===== src/rtl/bus_pkg.sv =====
// Shared definitions for the burst master port: state encoding
// and width helpers used by the interface and the datapath.
package bus_pkg;

   typedef enum logic [3:0] {
      S_IDLE,
      S_LOAD,
      S_REQ,
      S_SADDR,
      S_WAIT,
      S_ADDR,
      S_BLEN,
      S_WDATA,
      S_RDATA,
      S_SPLIT
   } state_t;

   function automatic int dev_w(int aw, int sw);
      return aw - sw;
   endfunction

   function automatic int len_w(int max_burst);
      return $clog2(max_burst);
   endfunction

   // Phase counter must hold the longest fixed-length serial phase
   function automatic int cnt_w(int a, int b, int c, int d);
      int m;
      m = a;
      if (b > m) m = b;
      if (c > m) m = c;
      if (d > m) m = d;
      return $clog2(m + 1);
   endfunction

endpackage


===== src/rtl/burst_master_port_if.sv =====
// Device-side request/beat handshakes plus the serial bus wires
// of the burst master port.
interface burst_master_port_if
   import bus_pkg::*;
#(
   parameter int ADDR_WIDTH = 16,
   parameter int DATA_WIDTH = 8,
   parameter int MAX_BURST  = 4
);
   localparam int LEN_W = len_w(MAX_BURST);

   logic [ADDR_WIDTH-1:0] daddr;
   logic [LEN_W-1:0]      dlen;
   logic                  dmode;
   logic                  dvalid;
   logic                  dready;
   logic [DATA_WIDTH-1:0] dwdata;
   logic                  dwvalid;
   logic                  dwready;
   logic [DATA_WIDTH-1:0] drdata;
   logic                  drvalid;
   logic                  derr;
   logic                  mwdata;
   logic                  mmode;
   logic                  mvalid;
   logic                  mrdata;
   logic                  svalid;
   logic                  mbreq;
   logic                  mbgrant;
   logic                  msplit;
   logic                  ack;

   modport master (
      input  daddr, dlen, dmode, dvalid, dwdata, dwvalid,
      input  mrdata, svalid, mbgrant, msplit, ack,
      output dready, dwready, drdata, drvalid, derr,
      output mwdata, mmode, mvalid, mbreq
   );

   modport slave (
      output daddr, dlen, dmode, dvalid, dwdata, dwvalid,
      output mrdata, svalid, mbgrant, msplit, ack,
      input  dready, dwready, drdata, drvalid, derr,
      input  mwdata, mmode, mvalid, mbreq
   );

endinterface


===== src/rtl/burst_wbuf.sv =====
// Write staging FIFO: holds the beats of one write burst until
// the serial data phase drains them in push order.
module burst_wbuf #(
   parameter int DEPTH = 4,
   parameter int WIDTH = 8
) (
   input  logic                   clk,
   input  logic                   rstn,
   input  logic                   clr,
   input  logic                   push,
   input  logic                   pop,
   input  logic [WIDTH-1:0]       wdata,
   output logic [WIDTH-1:0]       rdata,
   output logic [$clog2(DEPTH):0] count
);
   localparam int PW = $clog2(DEPTH);
   localparam logic [PW:0] FULL = (PW + 1)'(DEPTH);

   logic [WIDTH-1:0] mem [DEPTH];
   logic [PW-1:0]    wptr;
   logic [PW-1:0]    rptr;
   logic             do_push;
   logic             do_pop;

   assign do_push = push && (count != FULL);
   assign do_pop  = pop && (count != '0);
   assign rdata   = mem[rptr];

   always_ff @(posedge clk) begin
      if (do_push) mem[wptr] <= wdata;
   end

   always_ff @(posedge clk or negedge rstn) begin
      if (!rstn) begin
         wptr  <= '0;
         rptr  <= '0;
         count <= '0;
      end else if (clr) begin
         wptr  <= '0;
         rptr  <= '0;
         count <= '0;
      end else begin
         if (do_push) wptr <= wptr + PW'(1);
         if (do_pop)  rptr <= rptr + PW'(1);
         case ({do_push, do_pop})
            2'b10:   count <= count + (PW + 1)'(1);
            2'b01:   count <= count - (PW + 1)'(1);
            default: count <= count;
         endcase
      end
   end

endmodule


===== src/rtl/burst_master_port.sv =====
// Burst master port: arbitrates for the serial bus, shifts out
// device/address/length/data and collects serial read beats.
module burst_master_port
   import bus_pkg::*;
#(
   parameter int ADDR_WIDTH           = 16,
   parameter int DATA_WIDTH           = 8,
   parameter int SLAVE_MEM_ADDR_WIDTH = 12,
   parameter int MAX_BURST            = 4,
   parameter int TIMEOUT_CYCLES       = 5,
   parameter int MAX_RETRY            = 2
) (
   input  logic                clk,
   input  logic                rstn,
   burst_master_port_if.master bus
);
   localparam int DEV_W = dev_w(ADDR_WIDTH, SLAVE_MEM_ADDR_WIDTH);
   localparam int LEN_W = len_w(MAX_BURST);
   localparam int CNT_W =
      cnt_w(SLAVE_MEM_ADDR_WIDTH, DEV_W, TIMEOUT_CYCLES, LEN_W);
   localparam int BIT_W = $clog2(DATA_WIDTH);
   localparam int RTY_W = $clog2(MAX_RETRY + 1);
   localparam int TX_W  =
      (ADDR_WIDTH > DATA_WIDTH) ? ADDR_WIDTH : DATA_WIDTH;

   localparam logic [CNT_W-1:0] DEV_LAST = CNT_W'(DEV_W - 1);
   localparam logic [CNT_W-1:0] SM_LAST  =
      CNT_W'(SLAVE_MEM_ADDR_WIDTH - 1);
   localparam logic [CNT_W-1:0] TO_LAST  = CNT_W'(TIMEOUT_CYCLES - 1);
   localparam logic [CNT_W-1:0] LEN_LAST = CNT_W'(LEN_W - 1);
   localparam logic [BIT_W-1:0] BIT_LAST = BIT_W'(DATA_WIDTH - 1);
   localparam logic [RTY_W-1:0] RTY_MAX  = RTY_W'(MAX_RETRY);
   localparam logic [LEN_W:0]   WB_FULL  = (LEN_W + 1)'(MAX_BURST);

   state_t                state;
   state_t                state_n;
   logic [ADDR_WIDTH-1:0] addr;
   logic [LEN_W-1:0]      len;
   logic                  mode;
   logic [RTY_W-1:0]      retry;
   logic [CNT_W-1:0]      cnt;
   logic [BIT_W-1:0]      bit_cnt;
   logic [LEN_W-1:0]      beat;
   logic [TX_W-1:0]       tx;
   logic [DATA_WIDTH-1:0] rx;
   logic [DATA_WIDTH-1:0] rx_n;
   logic [DATA_WIDTH-1:0] drdata_q;
   logic                  drvalid_q;
   logic                  derr_q;

   logic                  dready_c;
   logic                  dwready_c;
   logic                  mvalid_c;
   logic                  mbreq_c;
   logic                  accept;
   logic                  push;
   logic                  pop;
   logic                  bit_last;
   logic                  beat_last;
   logic [DATA_WIDTH-1:0] wb_rdata;
   logic [LEN_W:0]        wb_count;

   assign bit_last  = (bit_cnt == BIT_LAST);
   assign beat_last = (beat == len);
   assign rx_n      = {bus.mrdata, rx[DATA_WIDTH-1:1]};
   assign accept    = (state == S_IDLE) && bus.dvalid;
   assign push      = (state == S_LOAD) && bus.dwvalid && dwready_c;
   assign pop       =
      ((state == S_BLEN) && (cnt == LEN_LAST) && mode) ||
      ((state == S_WDATA) && bit_last && !beat_last);

   burst_wbuf #(
      .DEPTH (MAX_BURST),
      .WIDTH (DATA_WIDTH)
   ) u_wbuf (
      .clk   (clk),
      .rstn  (rstn),
      .clr   (accept),
      .push  (push),
      .pop   (pop),
      .wdata (bus.dwdata),
      .rdata (wb_rdata),
      .count (wb_count)
   );

   always_ff @(posedge clk or negedge rstn) begin
      if (!rstn) state <= S_IDLE;
      else       state <= state_n;
   end

   always_comb begin
      state_n   = state;
      dready_c  = 1'b0;
      dwready_c = 1'b0;
      mvalid_c  = 1'b0;
      mbreq_c   = !(state inside {S_IDLE, S_LOAD});
      unique case (state)
         S_IDLE: begin
            dready_c = 1'b1;
            if (bus.dvalid) state_n = bus.dmode ? S_LOAD : S_REQ;
         end
         S_LOAD: begin
            dwready_c = (wb_count != WB_FULL);
            if (bus.dwvalid && dwready_c && beat_last) state_n = S_REQ;
         end
         S_REQ: if (bus.mbgrant) state_n = S_SADDR;
         S_SADDR: begin
            mvalid_c = 1'b1;
            if (cnt == DEV_LAST) state_n = S_WAIT;
         end
         S_WAIT: begin
            if (bus.ack)
               state_n = S_ADDR;
            else if (cnt == TO_LAST)
               state_n = (retry < RTY_MAX) ? S_REQ : S_IDLE;
         end
         S_ADDR: begin
            mvalid_c = 1'b1;
            if (cnt == SM_LAST) state_n = S_BLEN;
         end
         S_BLEN: begin
            mvalid_c = 1'b1;
            if (cnt == LEN_LAST) state_n = mode ? S_WDATA : S_RDATA;
         end
         S_WDATA: begin
            mvalid_c = 1'b1;
            if (bit_last && beat_last) state_n = S_IDLE;
         end
         S_RDATA: begin
            if (bus.msplit)
               state_n = S_SPLIT;
            else if (bus.svalid && bit_last && beat_last)
               state_n = S_IDLE;
         end
         S_SPLIT: if (!bus.msplit) state_n = S_RDATA;
         default: state_n = S_IDLE;
      endcase
   end

   // tx is reloaded at each phase boundary and shifted LSB first
   always_ff @(posedge clk or negedge rstn) begin
      if (!rstn) begin
         addr      <= '0;
         len       <= '0;
         mode      <= 1'b0;
         retry     <= '0;
         cnt       <= '0;
         bit_cnt   <= '0;
         beat      <= '0;
         tx        <= '0;
         rx        <= '0;
         drdata_q  <= '0;
         drvalid_q <= 1'b0;
         derr_q    <= 1'b0;
      end else begin
         drvalid_q <= 1'b0;
         derr_q    <= 1'b0;
         unique case (state)
            S_IDLE: begin
               if (bus.dvalid) begin
                  addr    <= bus.daddr;
                  len     <= bus.dlen;
                  mode    <= bus.dmode;
                  retry   <= '0;
                  cnt     <= '0;
                  bit_cnt <= '0;
                  beat    <= '0;
               end
            end
            S_LOAD: begin
               if (push) beat <= beat_last ? '0 : beat + LEN_W'(1);
            end
            S_REQ: begin
               if (bus.mbgrant) begin
                  cnt <= '0;
                  tx  <= TX_W'(addr >> SLAVE_MEM_ADDR_WIDTH);
               end
            end
            S_SADDR: begin
               tx  <= tx >> 1;
               cnt <= (cnt == DEV_LAST) ? '0 : cnt + CNT_W'(1);
            end
            S_WAIT: begin
               if (bus.ack) begin
                  cnt <= '0;
                  tx  <= TX_W'(addr);
               end else if (cnt == TO_LAST) begin
                  cnt <= '0;
                  if (retry < RTY_MAX) retry  <= retry + RTY_W'(1);
                  else                 derr_q <= 1'b1;
               end else begin
                  cnt <= cnt + CNT_W'(1);
               end
            end
            S_ADDR: begin
               if (cnt == SM_LAST) begin
                  cnt <= '0;
                  tx  <= TX_W'(len);
               end else begin
                  cnt <= cnt + CNT_W'(1);
                  tx  <= tx >> 1;
               end
            end
            S_BLEN: begin
               if (cnt == LEN_LAST) begin
                  cnt     <= '0;
                  bit_cnt <= '0;
                  beat    <= '0;
                  tx      <= mode ? TX_W'(wb_rdata) : '0;
               end else begin
                  cnt <= cnt + CNT_W'(1);
                  tx  <= tx >> 1;
               end
            end
            S_WDATA: begin
               if (bit_last) begin
                  bit_cnt <= '0;
                  if (beat_last) begin
                     beat <= '0;
                     tx   <= '0;
                  end else begin
                     beat <= beat + LEN_W'(1);
                     tx   <= TX_W'(wb_rdata);
                  end
               end else begin
                  bit_cnt <= bit_cnt + BIT_W'(1);
                  tx      <= tx >> 1;
               end
            end
            S_RDATA: begin
               if (!bus.msplit && bus.svalid) begin
                  rx <= rx_n;
                  if (bit_last) begin
                     bit_cnt   <= '0;
                     drdata_q  <= rx_n;
                     drvalid_q <= 1'b1;
                     beat      <= beat_last ? '0 : beat + LEN_W'(1);
                  end else begin
                     bit_cnt <= bit_cnt + BIT_W'(1);
                  end
               end
            end
            S_SPLIT: ;
            default: ;
         endcase
      end
   end

   assign bus.dready  = dready_c;
   assign bus.dwready = dwready_c;
   assign bus.mvalid  = mvalid_c;
   assign bus.mwdata  = mvalid_c & tx[0];
   assign bus.mbreq   = mbreq_c;
   assign bus.mmode   = mode;
   assign bus.drdata  = drdata_q;
   assign bus.drvalid = drvalid_q;
   assign bus.derr    = derr_q;

endmodule


===== src/flat_wrapper.sv =====
// flat-port wrapper written by rule: the top's interface ports become plain ports
module burst_master_port_flat import bus_pkg::*;
#(
   parameter int ADDR_WIDTH           = 16,
   parameter int DATA_WIDTH           = 8,
   parameter int SLAVE_MEM_ADDR_WIDTH = 12,
   parameter int MAX_BURST            = 4,
   parameter int TIMEOUT_CYCLES       = 5,
   parameter int MAX_RETRY            = 2
)
  (clk, rstn, bus_daddr, bus_dlen, bus_dmode, bus_dvalid, bus_dwdata, bus_dwvalid, bus_mrdata, bus_svalid, bus_mbgrant, bus_msplit, bus_ack, bus_dready, bus_dwready, bus_drdata, bus_drvalid, bus_derr, bus_mwdata, bus_mmode, bus_mvalid, bus_mbreq);
  burst_master_port_if #(.ADDR_WIDTH(ADDR_WIDTH), .DATA_WIDTH(DATA_WIDTH), .MAX_BURST(MAX_BURST)) bus_i ();
  input  logic clk;
  input  logic rstn;
  input wire logic [$bits(bus_i.daddr)-1:0] bus_daddr;
  input wire logic [$bits(bus_i.dlen)-1:0] bus_dlen;
  input wire logic [$bits(bus_i.dmode)-1:0] bus_dmode;
  input wire logic [$bits(bus_i.dvalid)-1:0] bus_dvalid;
  input wire logic [$bits(bus_i.dwdata)-1:0] bus_dwdata;
  input wire logic [$bits(bus_i.dwvalid)-1:0] bus_dwvalid;
  input wire logic [$bits(bus_i.mrdata)-1:0] bus_mrdata;
  input wire logic [$bits(bus_i.svalid)-1:0] bus_svalid;
  input wire logic [$bits(bus_i.mbgrant)-1:0] bus_mbgrant;
  input wire logic [$bits(bus_i.msplit)-1:0] bus_msplit;
  input wire logic [$bits(bus_i.ack)-1:0] bus_ack;
  output wire logic [$bits(bus_i.dready)-1:0] bus_dready;
  output wire logic [$bits(bus_i.dwready)-1:0] bus_dwready;
  output wire logic [$bits(bus_i.drdata)-1:0] bus_drdata;
  output wire logic [$bits(bus_i.drvalid)-1:0] bus_drvalid;
  output wire logic [$bits(bus_i.derr)-1:0] bus_derr;
  output wire logic [$bits(bus_i.mwdata)-1:0] bus_mwdata;
  output wire logic [$bits(bus_i.mmode)-1:0] bus_mmode;
  output wire logic [$bits(bus_i.mvalid)-1:0] bus_mvalid;
  output wire logic [$bits(bus_i.mbreq)-1:0] bus_mbreq;
  assign bus_i.daddr = bus_daddr;
  assign bus_i.dlen = bus_dlen;
  assign bus_i.dmode = bus_dmode;
  assign bus_i.dvalid = bus_dvalid;
  assign bus_i.dwdata = bus_dwdata;
  assign bus_i.dwvalid = bus_dwvalid;
  assign bus_i.mrdata = bus_mrdata;
  assign bus_i.svalid = bus_svalid;
  assign bus_i.mbgrant = bus_mbgrant;
  assign bus_i.msplit = bus_msplit;
  assign bus_i.ack = bus_ack;
  assign bus_dready = bus_i.dready;
  assign bus_dwready = bus_i.dwready;
  assign bus_drdata = bus_i.drdata;
  assign bus_drvalid = bus_i.drvalid;
  assign bus_derr = bus_i.derr;
  assign bus_mwdata = bus_i.mwdata;
  assign bus_mmode = bus_i.mmode;
  assign bus_mvalid = bus_i.mvalid;
  assign bus_mbreq = bus_i.mbreq;
  burst_master_port #(.ADDR_WIDTH(ADDR_WIDTH), .DATA_WIDTH(DATA_WIDTH), .SLAVE_MEM_ADDR_WIDTH(SLAVE_MEM_ADDR_WIDTH), .MAX_BURST(MAX_BURST), .TIMEOUT_CYCLES(TIMEOUT_CYCLES), .MAX_RETRY(MAX_RETRY)) u_core (.clk(clk), .rstn(rstn), .bus(bus_i));
endmodule

===== config.mk =====
export PLATFORM = ihp-sg13g2
export DESIGN_NAME = burst_master_port_flat
export DESIGN_NICKNAME = d
export VERILOG_FILES = /design/src/rtl/bus_pkg.sv /design/src/rtl/burst_master_port_if.sv /design/src/rtl/burst_wbuf.sv /design/src/rtl/burst_master_port.sv /design/src/flat_wrapper.sv
export SDC_FILE = /design/constraint.sdc
export NUM_CORES = 1
export LEC_CHECK = 0
export BUFFER_PORTS_ARGS = -buffer_cell sg13g2_buf_4
export CORE_MARGIN = 22
export CORE_UTILIZATION = 53
export CTS_CLUSTER_SIZE = 8
export DETAILED_ROUTE_END_ITERATION = 8
export PLACE_DENSITY = 0.89
export SLEW_MARGIN = 20
export SYNTH_ARGS = -nofsm -noshare
export SYNTH_HDL_FRONTEND = slang
export SYNTH_SLANG_ARGS = --single-unit

===== constraint.sdc =====
create_clock -name clk -period 1.2 [get_ports clk]
set_clock_uncertainty 0.05 [all_clocks]
set_input_delay 0 -clock clk [delete_from_list [all_inputs] [get_ports clk]]
set_output_delay 0 -clock clk [all_outputs]
set_load 0.01 [all_outputs]

* Yosys cells after proc, flatten, opt, wreduce, memory -nomap -nowiden *
Memory sizes are Yosys's and may differ from the RTL's.
Cells that the tools add are included.

word-level totals
  register bits = 75
  bits in writable memories = 32
  bits of input ports = 36
  output and inout bits = 16
  word-level logic and storage cells = 167
  memories = 1

cells by class
  $add $sub $neg = 8
  magnitude comparators = 1
  equality and inequality tests = 34
  multiplexer cells = 66
  bitwise operators = 1
  reduce and logical (&&, ||, !) cells = 40

memory list
  name               depth  width  read ports  clocked after memory_dff  write ports  line              text
  u_core.u_wbuf.mem  4      8      1           0                         1            burst_wbuf.sv:19  logic [WIDTH-1:0] mem [DEPTH];

operator list
  cell                                                  number
  one-hot mux 16 bit (6 select lines)                   1
  two-way mux 4 bit                                     20
  two-way mux 16 bit                                    3
  one-hot mux 4 bit (10 select lines)                   1
  two-way mux 15 bit                                    2
  two-way mux 2 bit                                     15
  one-hot mux 4 bit (6 select lines)                    1
  equality test 4 x 3 -> 1 bit (second input constant)  5
  != test 2 bit (second input constant)                 9
  two-way mux 8 bit                                     2
  logical AND 1 bit                                     15
  two-way mux 3 bit                                     5
  equality test 4 x 2 -> 1 bit (second input constant)  3
  equality test 4 bit (second input constant)           3
  two-way mux 1 bit                                     12
  one-hot mux 3 bit (4 select lines)                    1
  nonzero test 6 bit                                    2
  != test 2 x 1 -> 1 bit (second input constant)        5
  one-hot mux 2 bit (5 select lines)                    1
  AND reduction 10 bit                                  1
  AND reduction 5 bit                                   2
  AND reduction 3 bit                                   3
  adder 2 x 1 -> 2 bit (second input constant)          4
  equality test 4 x 1 -> 1 bit (second input constant)  2
  23 further kinds                                      32

* Longest topological paths before layout *
Gate-level depths: netlist of the first run.

  word-level depth = 8
  depth in mapped cells = 8
  depth with buffers taken out = 6

* By module *
A second synthesis of the first run with hierarchy kept.

unflattened totals
  cells, all modules = 469
  area total of the unflattened synthesis = 9626.6 µm²

modules (own cells, without submodules)
  module             instances  cells each  area an instance (µm²)  seq. area each (µm²)
  burst_master_port  1          342         6299.0                  3282.2
  burst_wbuf         1          127         3327.6                  1910.6

* Worst setup path before layout of the first run *
OpenSTA, ideal clock, no wires.

  kind = flip-flop to flip-flop
  start = reg u_core.cnt[1]
  end = reg u_core.state[3]
  library setup time = 0.122 ns
  arrival time = 1.106 ns
  required time = 1.028 ns
  setup slack = -0.078 ns
  cell stages (with the launch flop) = 8
  buffers on the path = 1
  period minus slack after synthesis = 1.278 ns
  cell sequence = dfrbpq_1 -> and2_1 -> buf_2 -> a21oi_1 -> mux2_1 -> a21o_1 -> nor4_2 -> mux2_1

between the ends
  cells in the longest elaborated chain, start to end = 3
  elaborated cells on any way between the ends = 9
  classes of those cells = eq/ne (8); reduce/logical (1)

RTL lines
  element                                                   line                      text
  from (decl)                                               burst_master_port.sv:41   logic [CNT_W-1:0] cnt;
  from (signal assigned)                                    burst_master_port.sv:181  cnt <= (cnt == DEV_LAST) ? '0 : cnt + CNT_W'(1);
  from (signal assigned)                                    burst_master_port.sv:192  cnt <= cnt + CNT_W'(1);
  from (signal assigned)                                    burst_master_port.sv:200  cnt <= cnt + CNT_W'(1);
  equality test 4 x 3 -> 1 bit (tied with other cells)      burst_master_port.sv:114  else if (cnt == TO_LAST)
  != test 3 x 2 -> 1 bit (no line) (tied with other cells)  -
  AND reduction 10 bit (no line) (*)                        -
  to (signal assigned)                                      burst_master_port.sv:88   else state <= state_n;
  to (decl)                                                 burst_master_port.sv:35   state_t state;

Mark *: on every way between the ends. The rest lies on a longest branch, timed or not.
A chain may end at the register's enable or synchronous reset.

* Worst setup path in the final report of the first run *
  start = reg u_core.state[2]
  end = reg u_core.tx[10]

between the ends
  cells in the longest elaborated chain, start to end = 3
  elaborated cells on any way between the ends = 11
  classes of those cells = eq/ne (8); mux (1); reduce/logical (2)

RTL lines
  element                                                                              line                      text
  equality test 4 x 2 -> 1 bit / equality test 4 x 3 -> 1 bit (equally long branches)  burst_master_port.sv:158  unique case (state)
  nonzero test 6 bit (no line) / != test 2 bit (equally long branches)                 -
  AND reduction 3 bit (no line)                                                        -
  to (signal assigned)                                                                 burst_master_port.sv:176  tx <= TX_W'(addr >> SLAVE_MEM_ADDR_WIDTH);
  to (signal assigned)                                                                 burst_master_port.sv:180  tx <= tx >> 1;
  to (signal assigned)                                                                 burst_master_port.sv:186  tx <= TX_W'(addr);
  to (decl)                                                                            burst_master_port.sv:44   logic [TX_W-1:0] tx;

Several ways; a longest one is shown, not always the timed one.

==> results of run 1 <==
## through the flow
stage | setup TNS (ns) | setup slack, ns
after detailed placement | -4.64 | -0.153
after CTS | -1.56 | -0.0693
after global placement | -0.901 | -0.0796
final | -9.31 | -0.203
after floorplan | -0.246 | -0.0589
after global routing | -15.02 | -0.244
## state kept, by name (all words and copies together), names as in the netlist
signal               flops
u_core.retry             2
u_core.u_wbuf.rptr       2
u_core.u_wbuf.mem       32
u_core.bit_cnt           3
u_core.rx                7
u_core.state             4
u_core.u_wbuf.wptr       2
u_core.bus.drdata        8
u_core.bus.mmode         1
u_core.addr             16
u_core.len               2
u_core.tx               16
u_core.bus.derr          1
u_core.beat              2
u_core.cnt               4
u_core.bus.drvalid       1
u_core.u_wbuf.count      3
## cells in the mapped netlist, types with 4 or more instances
cell      count  area (µm²)
dfrbpq_1    106        5190
mux2_1       72        1310
o21ai_1      32         290
nor2_1       31         225
a21oi_1      28         254
nand2_1      25         181
inv_1        21         114
a22oi_1      20         217
and2_1       13         118
a221oi_1     10         145
buf_2         9        81.6
buf_4         9         131
nand3_1       9        81.6
nand3b_1      9         114
nor2b_1       9        81.6
buf_1         8        58.1
mux4_1        8         305
nand4_1       8        87.1
nor3_1        8        72.6
nand2b_1      7        63.5
buf_8         6         142
xor2_1        5        72.6
a21o_1        4        50.8
or2_1         4        36.3
## area by class of cell
cell class	count	area, µm²	share of cell area
Sequential cell	106	5210	0.386
Multi-Input combinational cell	325	4230	0.313
Timing Repair Buffer	258	3270	0.243
Clock buffer	17	392	0.0290
Tie cell	32	232	0.0172
Inverter	22	125	0.00928
Clock inverter	6	32.7	0.00242
## logic make-up (layout without fill, tap and decap cells)
kind of cell	Yosys count	after routing	synth area share
XOR/XNOR	8	8	0.0119
buffers and inverters	54	303	0.0547
AND/OR/NAND/NOR	140	140	0.133
multiplexers	80	80	0.165
AO/OA/AOI/OAI	97	97	0.103
other	1	32	0.000744
flip-flops	106	106	0.532
## what timing repair did
action	CTS	global route
cloned	0	0
endpoints found under the setup margin	93	101
hold endpoints to repair	81	0
gates resized for setup	46	67
hold buffers	33	0
pin swaps	24	42
setup buffers	27	21
## final timing paths
kind,endpoint,depth (start not counted),from
max,u_core.tx[10],8,u_core.state[2]
min,u_core.tx[15],6,bus_mbgrant
max reg2reg,u_core.tx[10],8,u_core.state[2]
min reg2reg,u_core.tx[7],2,u_core.tx[7]
max in group asynchronous,u_core.bus.drdata[2],4,rstn
min in group asynchronous,u_core.tx[13],2,rstn
## layer usage
metal,global-route usage,share of wire,vias to the layer above
Metal5,0,0.0046,-
Metal4,0.0116,0.14,20
Metal3,0.121,0.35,476
Metal2,0.261,0.50,2419
Metal1,-,-,2362
## power breakdown
group	switching (µW)	internal [µW]
logic	2990	3250
registers	587	6560
clock network	903	1020
## placed cells by master, fill, tap and decap left out
master	instances
nand4_1	8
dfrbpq_2	11
or3_1	3
mux4_1	8
buf_4	57
xnor2_1	3
buf_16	6
inv_2	3
nor2_1	24
buf_1	106
nor2b_2	7
buf_2	32
nand2b_1	7
dlygate4sd3_1	33
a22oi_1	20
nand3_1	9
nor2b_1	5
nor4_2	4
nor3_1	2
o21ai_1	32
a21o_1	4
tiehi	32
xor2_1	5
nand2_1	14
or2_1	4
and2_1	8
a221oi_1	10
a21oi_1	19
nor3_2	8
mux2_1	72
inv_1	25
buf_8	41
nor2_2	9
dfrbpq_1	95
nand2_2	12
and2_2	5
and4_1	2
a21oi_2	12
nand3b_1	9
## worst reg2reg max path, delay by kind of cell, from the launching register on
kind                   cells  stage delay, ns
and+or+nand+nor            1            0.13
buffers and inverters      3            0.30
AOI/OAI and AO/OA          4            0.59
DFF                        1            0.20
==> results.toml, run 1 <==
[status]
status = "complete, but fails checks"
violations = "max-fanout violations, negative setup slack"

[clock_network]
cts_sinks = 106
htree_levels = 4
clk_pin_slew_ns = 0.04
worstSkewPairLatency_ns = 0.35
cts_inserted_buffers = 17
clockBufferDepth = 2
cts_tree = "done"
root_buffer = "buf_4"

[worst_setup_path]
regToRegSetupSlack_ns = -0.20
critPathTopFamily = "compound AO/OA/AOI/OAI gates"
startpoint_type = "flip-flop"
endpoint_kind = "flip-flop"
crit_slowest_cell = "dfrbpq_2"
path_cells = "buf_8 > buf_2 > nand4_1 > a22oi_1 > a21oi_2 > buf_8 > a22oi_1 > a21oi_1"
cpPeakStageDelay_ns = 0.20
cp.buffers_inverters = 3
path_class = "reg -> reg"
required_ns = 1.37
path_max_fanout = 8
critical_path_arrival_ns = 1.57

[sta]
max_slew.worst_pin.slew_ns = 0.244
hold_viol = 0
finalCritPeriodShare = 1.17
rsz0062_at_grt = "yes"
relSlewSlack = 0.903
whs_ns = 0.101
min_period_ns = 1.40
finalMaxSlewViolations = 0
fmax_ghz = 0.713
drv_fanout = 1
fin_ws_ns = -0.203
setup-violations-final = 97

[power_and_ir_drop]
ir_drop_mv = 13.4
powerDensity_mw_per_mm2 = 1140
power.leakage_uw = 0.420
p_total_uw = 15300

[cells_and_area]
fin_nets = 798
fill_cells = 618
syn2layout_area_growth_pct = 38.3
stdcell_count = 766
drive_above_1_share = 0.270
utilization = 0.754
finalInstanceArea_mm2 = 0.0135
num_antenna_cells = 0

[synth]
synth_ff_type = "dfrbpq_1"
synth.distinct_cells = 36
ys_ff_latch = 106
synth.yosys.seq_area_share = 0.532
syn_area_mm2 = 0.00976
synth_cells = 486
synth_warnings = 1
syn-mean-instance-area_um2 = 20.1

[global_route]
gr-total-overflow = 0
grt_max_degree = 17
grt_first_pass_wirelength_um = 33600
track_usage = 0.0937
grt_pass1_vias = 4759
antenna_found_initial = 0

[route]
drc = 0
post_drt_wl_per_cell_um = 33.3
postRouteAntennaNets = 0
detail_route.iter0.violations = 549
route.metal4.wl_um = 3650
via_count = 5277
dr.pass1.iters = 5
routed_wl_um = 25500
via_per_inst = 6.89
wl_metal3_um = 8970
wl_metal2_um = 12700

[floorplan]
die_area_mm2 = 0.0323
num_tap_cells = 0
rows = 35
core_mm2 = 0.0179
die_height_um = 180
ioPinCount = 52
die_x_um = 180
start_util = 0.545

[min_path]
hp-class = "in -> reg"

[run]
drv_cap = 0

[placement]
dp_hpwl_um = 15000
place_congestion = 0.499
place_area_mm2 = 0.0115
dp.cells = 663
portBuffers = 51
No activity file was read; power rests on OpenSTA's default activity.
==> run 2: changes to the inputs <==
- BUFFER_PORTS_ARGS: -buffer_cell sg13g2_buf_4 -> -buffer_cell sg13g2_buf_2
- CORE_MARGIN: 22 -> 20
==> run 2 against run 1 <==
  * The flow still finishes with violations (max-fanout violations, negative setup slack)
  * Clock power increased by 4%
  * Maximum frequency increased by 2.8%
  * Global-route usage decreased by 0.35 points
  * Largest power group unchanged
  * Cell area decreased by 4.1%
==> results.toml, run 2 (same netlist as run 1, synthesis figures left out) <==
[sta]
setup-tns-final_ns = -2.79
finalMaxSlewViolations = 0
hold_viol = 0
min_period_ns = 1.36
fin_ws_ns = -0.164
drv_fanout = 1
max_slew.worst_pin.slew_ns = 0.269
relSlewSlack = 0.893
rsz0062_at_grt = "yes"
finalCritPeriodShare = 1.14
fmax_ghz = 0.733
whs_ns = 0.110
setup-violations-final = 71

[worst_setup_path]
cpPeakStageDelay_ns = 0.24
path_max_fanout = 6
rr_worst_depth = 6
path_cells = "buf_8 > nor4_2 > nor2b_2 > a221oi_1 > o21ai_1 > mux2_1"
startpoint_type = "flip-flop"
r2r-start = "u_core.state[0]"
crit_slowest_cell = "dfrbpq_2"
endpoint_kind = "flip-flop"
cp.buffers_inverters = 1
critPathTopFamily = "simple AND/OR/NAND/NOR gates"
required_ns = 1.38
r2r_end = "u_core.beat[0]"
path_class = "reg -> reg"
critical_path_arrival_ns = 1.54
regToRegSetupSlack_ns = -0.16

[clock_network]
cts_sinks = 106
cts_tree = "done"
htree_levels = 4
clk_pin_slew_ns = 0.04
root_buffer = "buf_4"
clockBufferDepth = 2
cts_inserted_buffers = 17
worstSkewPairLatency_ns = 0.34

[power_and_ir_drop]
p_total_uw = 14600
p_int_uw = 10500
power.switching_uw = 4080
clkPwrFrac = 0.138
swShare = 0.280
powerDensity_mw_per_mm2 = 1130
power.leakage_uw = 0.432
p_seq_frac = 0.490
ir_drop_mv = 16.5
combPwrFrac = 0.373

[min_path]
min-delay-start = "bus_mbgrant"
min_to = "u_core.tx[0]"
holdPathStages = 5
hp-class = "in -> reg"

[cells_and_area]
top_register = "u_core.u_wbuf.mem"
reg_top3 = "u_core.u_wbuf.mem x32, u_core.addr x16, u_core.tx x16"
drive_above_1_share = 0.266
num_antenna_cells = 0
largest_reg_flops = 32
layout_common_cells = "buf_1 (107), dfrbpq_1 (96), buf_2 (89), mux2_1 (72), buf_8 (36)"
fin_nets = 787
utilization = 0.723
fill_cells = 669
syn2layout_area_growth_pct = 32.6
final_common_cell = "buf_1"

[floorplan]
core_mm2 = 0.0179
rows = 35
num_tap_cells = 0
die_area_mm2 = 0.0309
die_x_um = 176
die_height_um = 176
start_util = 0.545
ioPinCount = 52

[route]
dr.pass1.iters = 5
drc = 0
via_per_inst = 6.38
wl_metal3_um = 8140
wl_metal2_um = 11700
detail_route.iter0.violations = 357
post_drt_wl_per_cell_um = 28.5
via_count = 4876
top_layer_used = "Metal5"
route.metal4.wl_um = 1890
postRouteAntennaNets = 0
routed_wl_um = 21800

[global_route]
gr-total-overflow = 0
grt_first_pass_wirelength_um = 32100
grt_pass1_vias = 4751
antenna_found_initial = 0
track_usage = 0.0902
grt_max_degree = 17

[status]
violations = "max-fanout violations, negative setup slack"
status = "complete, but fails checks"

[run]
drv_cap = 0

[placement]
dp_hpwl_um = 14700
place_congestion = 0.517
portBuffers = 51
dp_slack_ns = -0.115
## run 2: cell types whose count changed in the layout (fill, tap and decap cells not counted), sizes merged
cell | previous run | this run
buf | 242 | 240
## run 2: layout make-up
| cell class | count | area (µm²) | share of cell area |
|---|---|---|---|
| Sequential cell | 106 | 5210 | 0.403 |
| Clock inverter | 6 | 32.7 | 0.00252 |
| Timing Repair Buffer | 247 | 2660 | 0.206 |
| Clock buffer | 26 | 457 | 0.0353 |
| Multi-Input combinational cell | 325 | 4230 | 0.326 |
| Inverter | 22 | 125 | 0.00967 |
| Tie cell | 32 | 232 | 0.0179 |
## run 2: timing repair
action                                  CTS  global route
pin swaps                                23            41
resized for setup                        43            53
hold buffers                             33             0
endpoints found under the hold margin    71             0
setup buffers                            15            29
endpoints found under the setup margin   93           101
## run 2: per-layer routing
layer / up-vias / global-route usage
Metal5: - / 0
Metal3: 262 / 0.120
Metal2: 2266 / 0.253
Metal1: 2344 / -
Metal4: 4 / 0.00486
## run 2: how the worst max path moves through the flow
stage / cells past startpoint / slack [ns] / end / startpoint
floorplan: 7 / -0.06 / u_core.state[3] / u_core.cnt[1]
global placement: 6 / -0.08 / u_core.u_wbuf.mem[1][6] / u_core.state[0]
detailed placement: 8 / -0.11 / u_core.tx[0] / u_core.state[2]
CTS: 7 / -0.05 / u_core.state[0] / u_core.bit_cnt[2]
global route: 6 / -0.20 / u_core.beat[0] / u_core.state[0]
finish: 6 / -0.16 / u_core.beat[0] / u_core.state[0]
## run 2: tightest hold or removal path: cells and delay by family
family / cells / cell delay, ns
and+or+nand+nor: 2 / 0.22
buffers and inverters: 2 / 0.16
AOI/OAI and AO/OA: 1 / 0.07
## run 2: power groups by stage
stage	combinational [µW]	sequential [µW]	clock, µW
2_1_floorplan	3090	6920	0
3_3_place_gp	4170	7070	0
3_5_place_dp	4380	7130	0
4_1_cts	4850	7120	2000
5_1_grt	5770	7220	2140
6_report	5430	7140	2010
## run 2: per-stage QoR
step / cells / instance area (µm²)
floorplan: 517 / 10100
global placement: 661 / 11200
detailed placement: 661 / 11200
CTS: 740 / 12600
global route: 764 / 12900
finish: 764 / 12900
==> run 3: changes to the inputs <==
- ABC_AREA: unset -> 1
- CORE_UTILIZATION: 53 -> 31
- PLACE_DENSITY: 0.89 -> 0.59
- clock period: 1.2 -> 1.57 ns (I/O delays scaled with it)
==> run 3 against run 2 <==
  * The flow finishes with violations (max-fanout violations)
  * Via count fell by 10%
  * Critical endpoint is now u_core.rx[1]
  * Critical path type unchanged
  * Area after synthesis down 1.0%
  * Largest power group unchanged
  * Non-clock buffer count shrank 113
  * Synthesized cell count up 27%
  * Largest cell class unchanged
  * Sequential share of layout area increased by 3.9 points
==> results.toml, run 3 <==
[clock_network]
worstSkewPairLatency_ns = 0.31
cts_inserted_buffers = 17
htree_levels = 4
clk_pin_slew_ns = 0.03
post-cts-setup-buffers = 0
clockBufferDepth = 2
cts_sinks = 106
root_buffer = "buf_8"
cts_tree = "done"

[sta]
setup-tns-final_ns = 0
hold_viol = 0
max_slew.worst_pin.slew_ns = 0.275
rsz0062_at_grt = "no"
finalMaxSlewViolations = 0
relSlewSlack = 0.890
whs_ns = 0.0281
finalCritPeriodShare = 0.903
fmax_ghz = 0.705
min_period_ns = 1.42
drv_fanout = 1
setup-violations-final = 0

[synth]
synth_top_area_frac = 0.538
yosysMostFrequentCell = "nand2_1"
synth.yosys.seq_area_share = 0.538
synth_cells = 619
synth_ff_type = "dfrbpq_1"
ys_ff_latch = 106
ys_top_cells_by_area = "dfrbpq_1 (54%), nand2_1 (8.0%), o21ai_1 (7.1%)"
synth_comb_area_leader = "simple AND/OR/NAND/NOR gates"
synth_xor_area_frac = 0.00601
synth.area.mux_share = 0.0376
synth_compound_area_frac = 0.130
synth-simple-area-share = 0.217
synth_warnings = 1
synth_common_cells = "nand2_1 (107), dfrbpq_1 (106), o21ai_1 (76)"
synth.distinct_cells = 28
syn-mean-instance-area_um2 = 15.6
syn_area_mm2 = 0.00966
yosysTopAreaCell = "dfrbpq_1"

[global_route]
grt_max_degree = 17
track_usage = 0.0524
grt_first_pass_wirelength_um = 28300
gr-total-overflow = 0
grt_pass1_vias = 4635
antenna_found_initial = 0

[worst_setup_path]
cp.buffers_inverters = 2
path_max_fanout = 7
path_class = "reg -> reg"
critical_path_arrival_ns = 1.55
regToRegSetupSlack_ns = 0.15
endpoint_kind = "flip-flop"
required_ns = 1.70
startpoint_type = "flip-flop"
cpPeakStageDelay_ns = 0.42
crit_slowest_cell = "dlygate4sd3_1"
path_cells = "nor2_2 > nand2_2 > inv_2 > nand2_2 > nor2_2 > dlygate4sd3_1 > nand2_1 > o21ai_1"
critPathTopFamily = "simple AND/OR/NAND/NOR gates"

[floorplan]
ioPinCount = 52
die_x_um = 217
num_tap_cells = 0
rows = 45
die_height_um = 217
core_mm2 = 0.0300
die_area_mm2 = 0.0469
start_util = 0.322

[route]
post_drt_wl_per_cell_um = 22.9
routed_wl_um = 17900
via_count = 4385
dr.pass1.iters = 4
via_per_inst = 5.61
top_layer_used = "Metal4"
wl_metal2_um = 8770
wl_metal3_um = 8760
detail_route.iter0.violations = 128
postRouteAntennaNets = 0
route.metal4.wl_um = 378
drc = 0

[power_and_ir_drop]
powerDensity_mw_per_mm2 = 914
p_total_uw = 10800
ir_drop_mv = 13.1
power.leakage_uw = 1.20

[status]
violations = "max-fanout violations"
status = "complete, but fails checks"

[cells_and_area]
syn2layout_area_growth_pct = 21.9
largest_reg_flops = 32
reg_top3 = "u_core.u_wbuf.mem x32, u_core.addr x16, u_core.tx x16"
layout_common_cells = "nand2_1 (106), dfrbpq_1 (106), o21ai_1 (76), inv_1 (69), nor2_1 (67)"
num_antenna_cells = 0
top_register = "u_core.u_wbuf.mem"
fin_nets = 814
drive_above_1_share = 0.142

[min_path]
hp-class = "in -> reg"

[run]
drv_cap = 0

[placement]
dp_hpwl_um = 13800
portBuffers = 51
place_congestion = 0.511
## run 3: per-layer routing
layer / GRT usage / vias to the layer above
Metal1: - / 2398
Metal2: 0.119 / 1934
Metal5: 0 / -
Metal4: 0.000747 / 0
Metal3: 0.0924 / 53
## run 3: timing repair
item	in CTS	in global routing
setup endpoints to repair	0	1
hold buffers	32	0
gates resized for setup	0	2
hold endpoints to repair	58	0
## run 3: final cells by class
cell class | count | area [µm²]
fillers | 1900 | 18200
flip-flops and latches | 106 | 5190
repair buffers | 134 | 1390
inverters | 70 | 394
clock inverters | 6 | 32.7
tie cells | 32 | 232
clock buffers | 17 | 749
multi-input cells | 417 | 3780
## run 3: power by group
group | internal (µW) | switching, µW | total, µW
registers | 5180 | 417 | 5600
clock network | 1540 | 801 | 2340
logic | 1180 | 1650 | 2830
total | 7900 | 2870 | 10800
## run 3: path summary, 6_finish.rpt
path | start | to | cells past startpoint
setup / recovery | u_core.state[0] | u_core.rx[1] | 8
hold / removal | bus_dwvalid | u_core.u_wbuf.wptr[0] | 5
setup reg to reg | u_core.state[0] | u_core.rx[1] | 8
hold reg to reg | u_core.rx[2] | u_core.rx[1] | 2
max in group asynchronous | rstn | u_core.tx[3] | 3
min in group asynchronous | rstn | u_core.bit_cnt[1] | 2
## run 3: stage by stage
stage	std cells	area [µm²]	worst slack [ns]	util
final	782	11800	0.152	0.393
after floorplan	650	9880	0.416	-
after global placement	727	10500	0.146	0.349
after detailed placement	727	10500	0.189	0.349
after CTS	782	11800	0.0255	0.393
after global routing	782	11800	0.0321	0.393
## run 3: cells by family (layout without fill, tap and decap cells)
logic type	count (synthesis)	count (layout)
compound gates	136	136
xor+xnor	4	4
buf+inv	95	227
flops	106	106
mux	20	20
other cells	1	32
simple gates	257	257
## run 3: worst register-to-register path, delay by kind of cell, from the launching register on
kind	cells	stage delay [ns]
compound gates	1	0.03
simple gates	5	0.50
buf+inv	2	0.47
flops	1	0.24
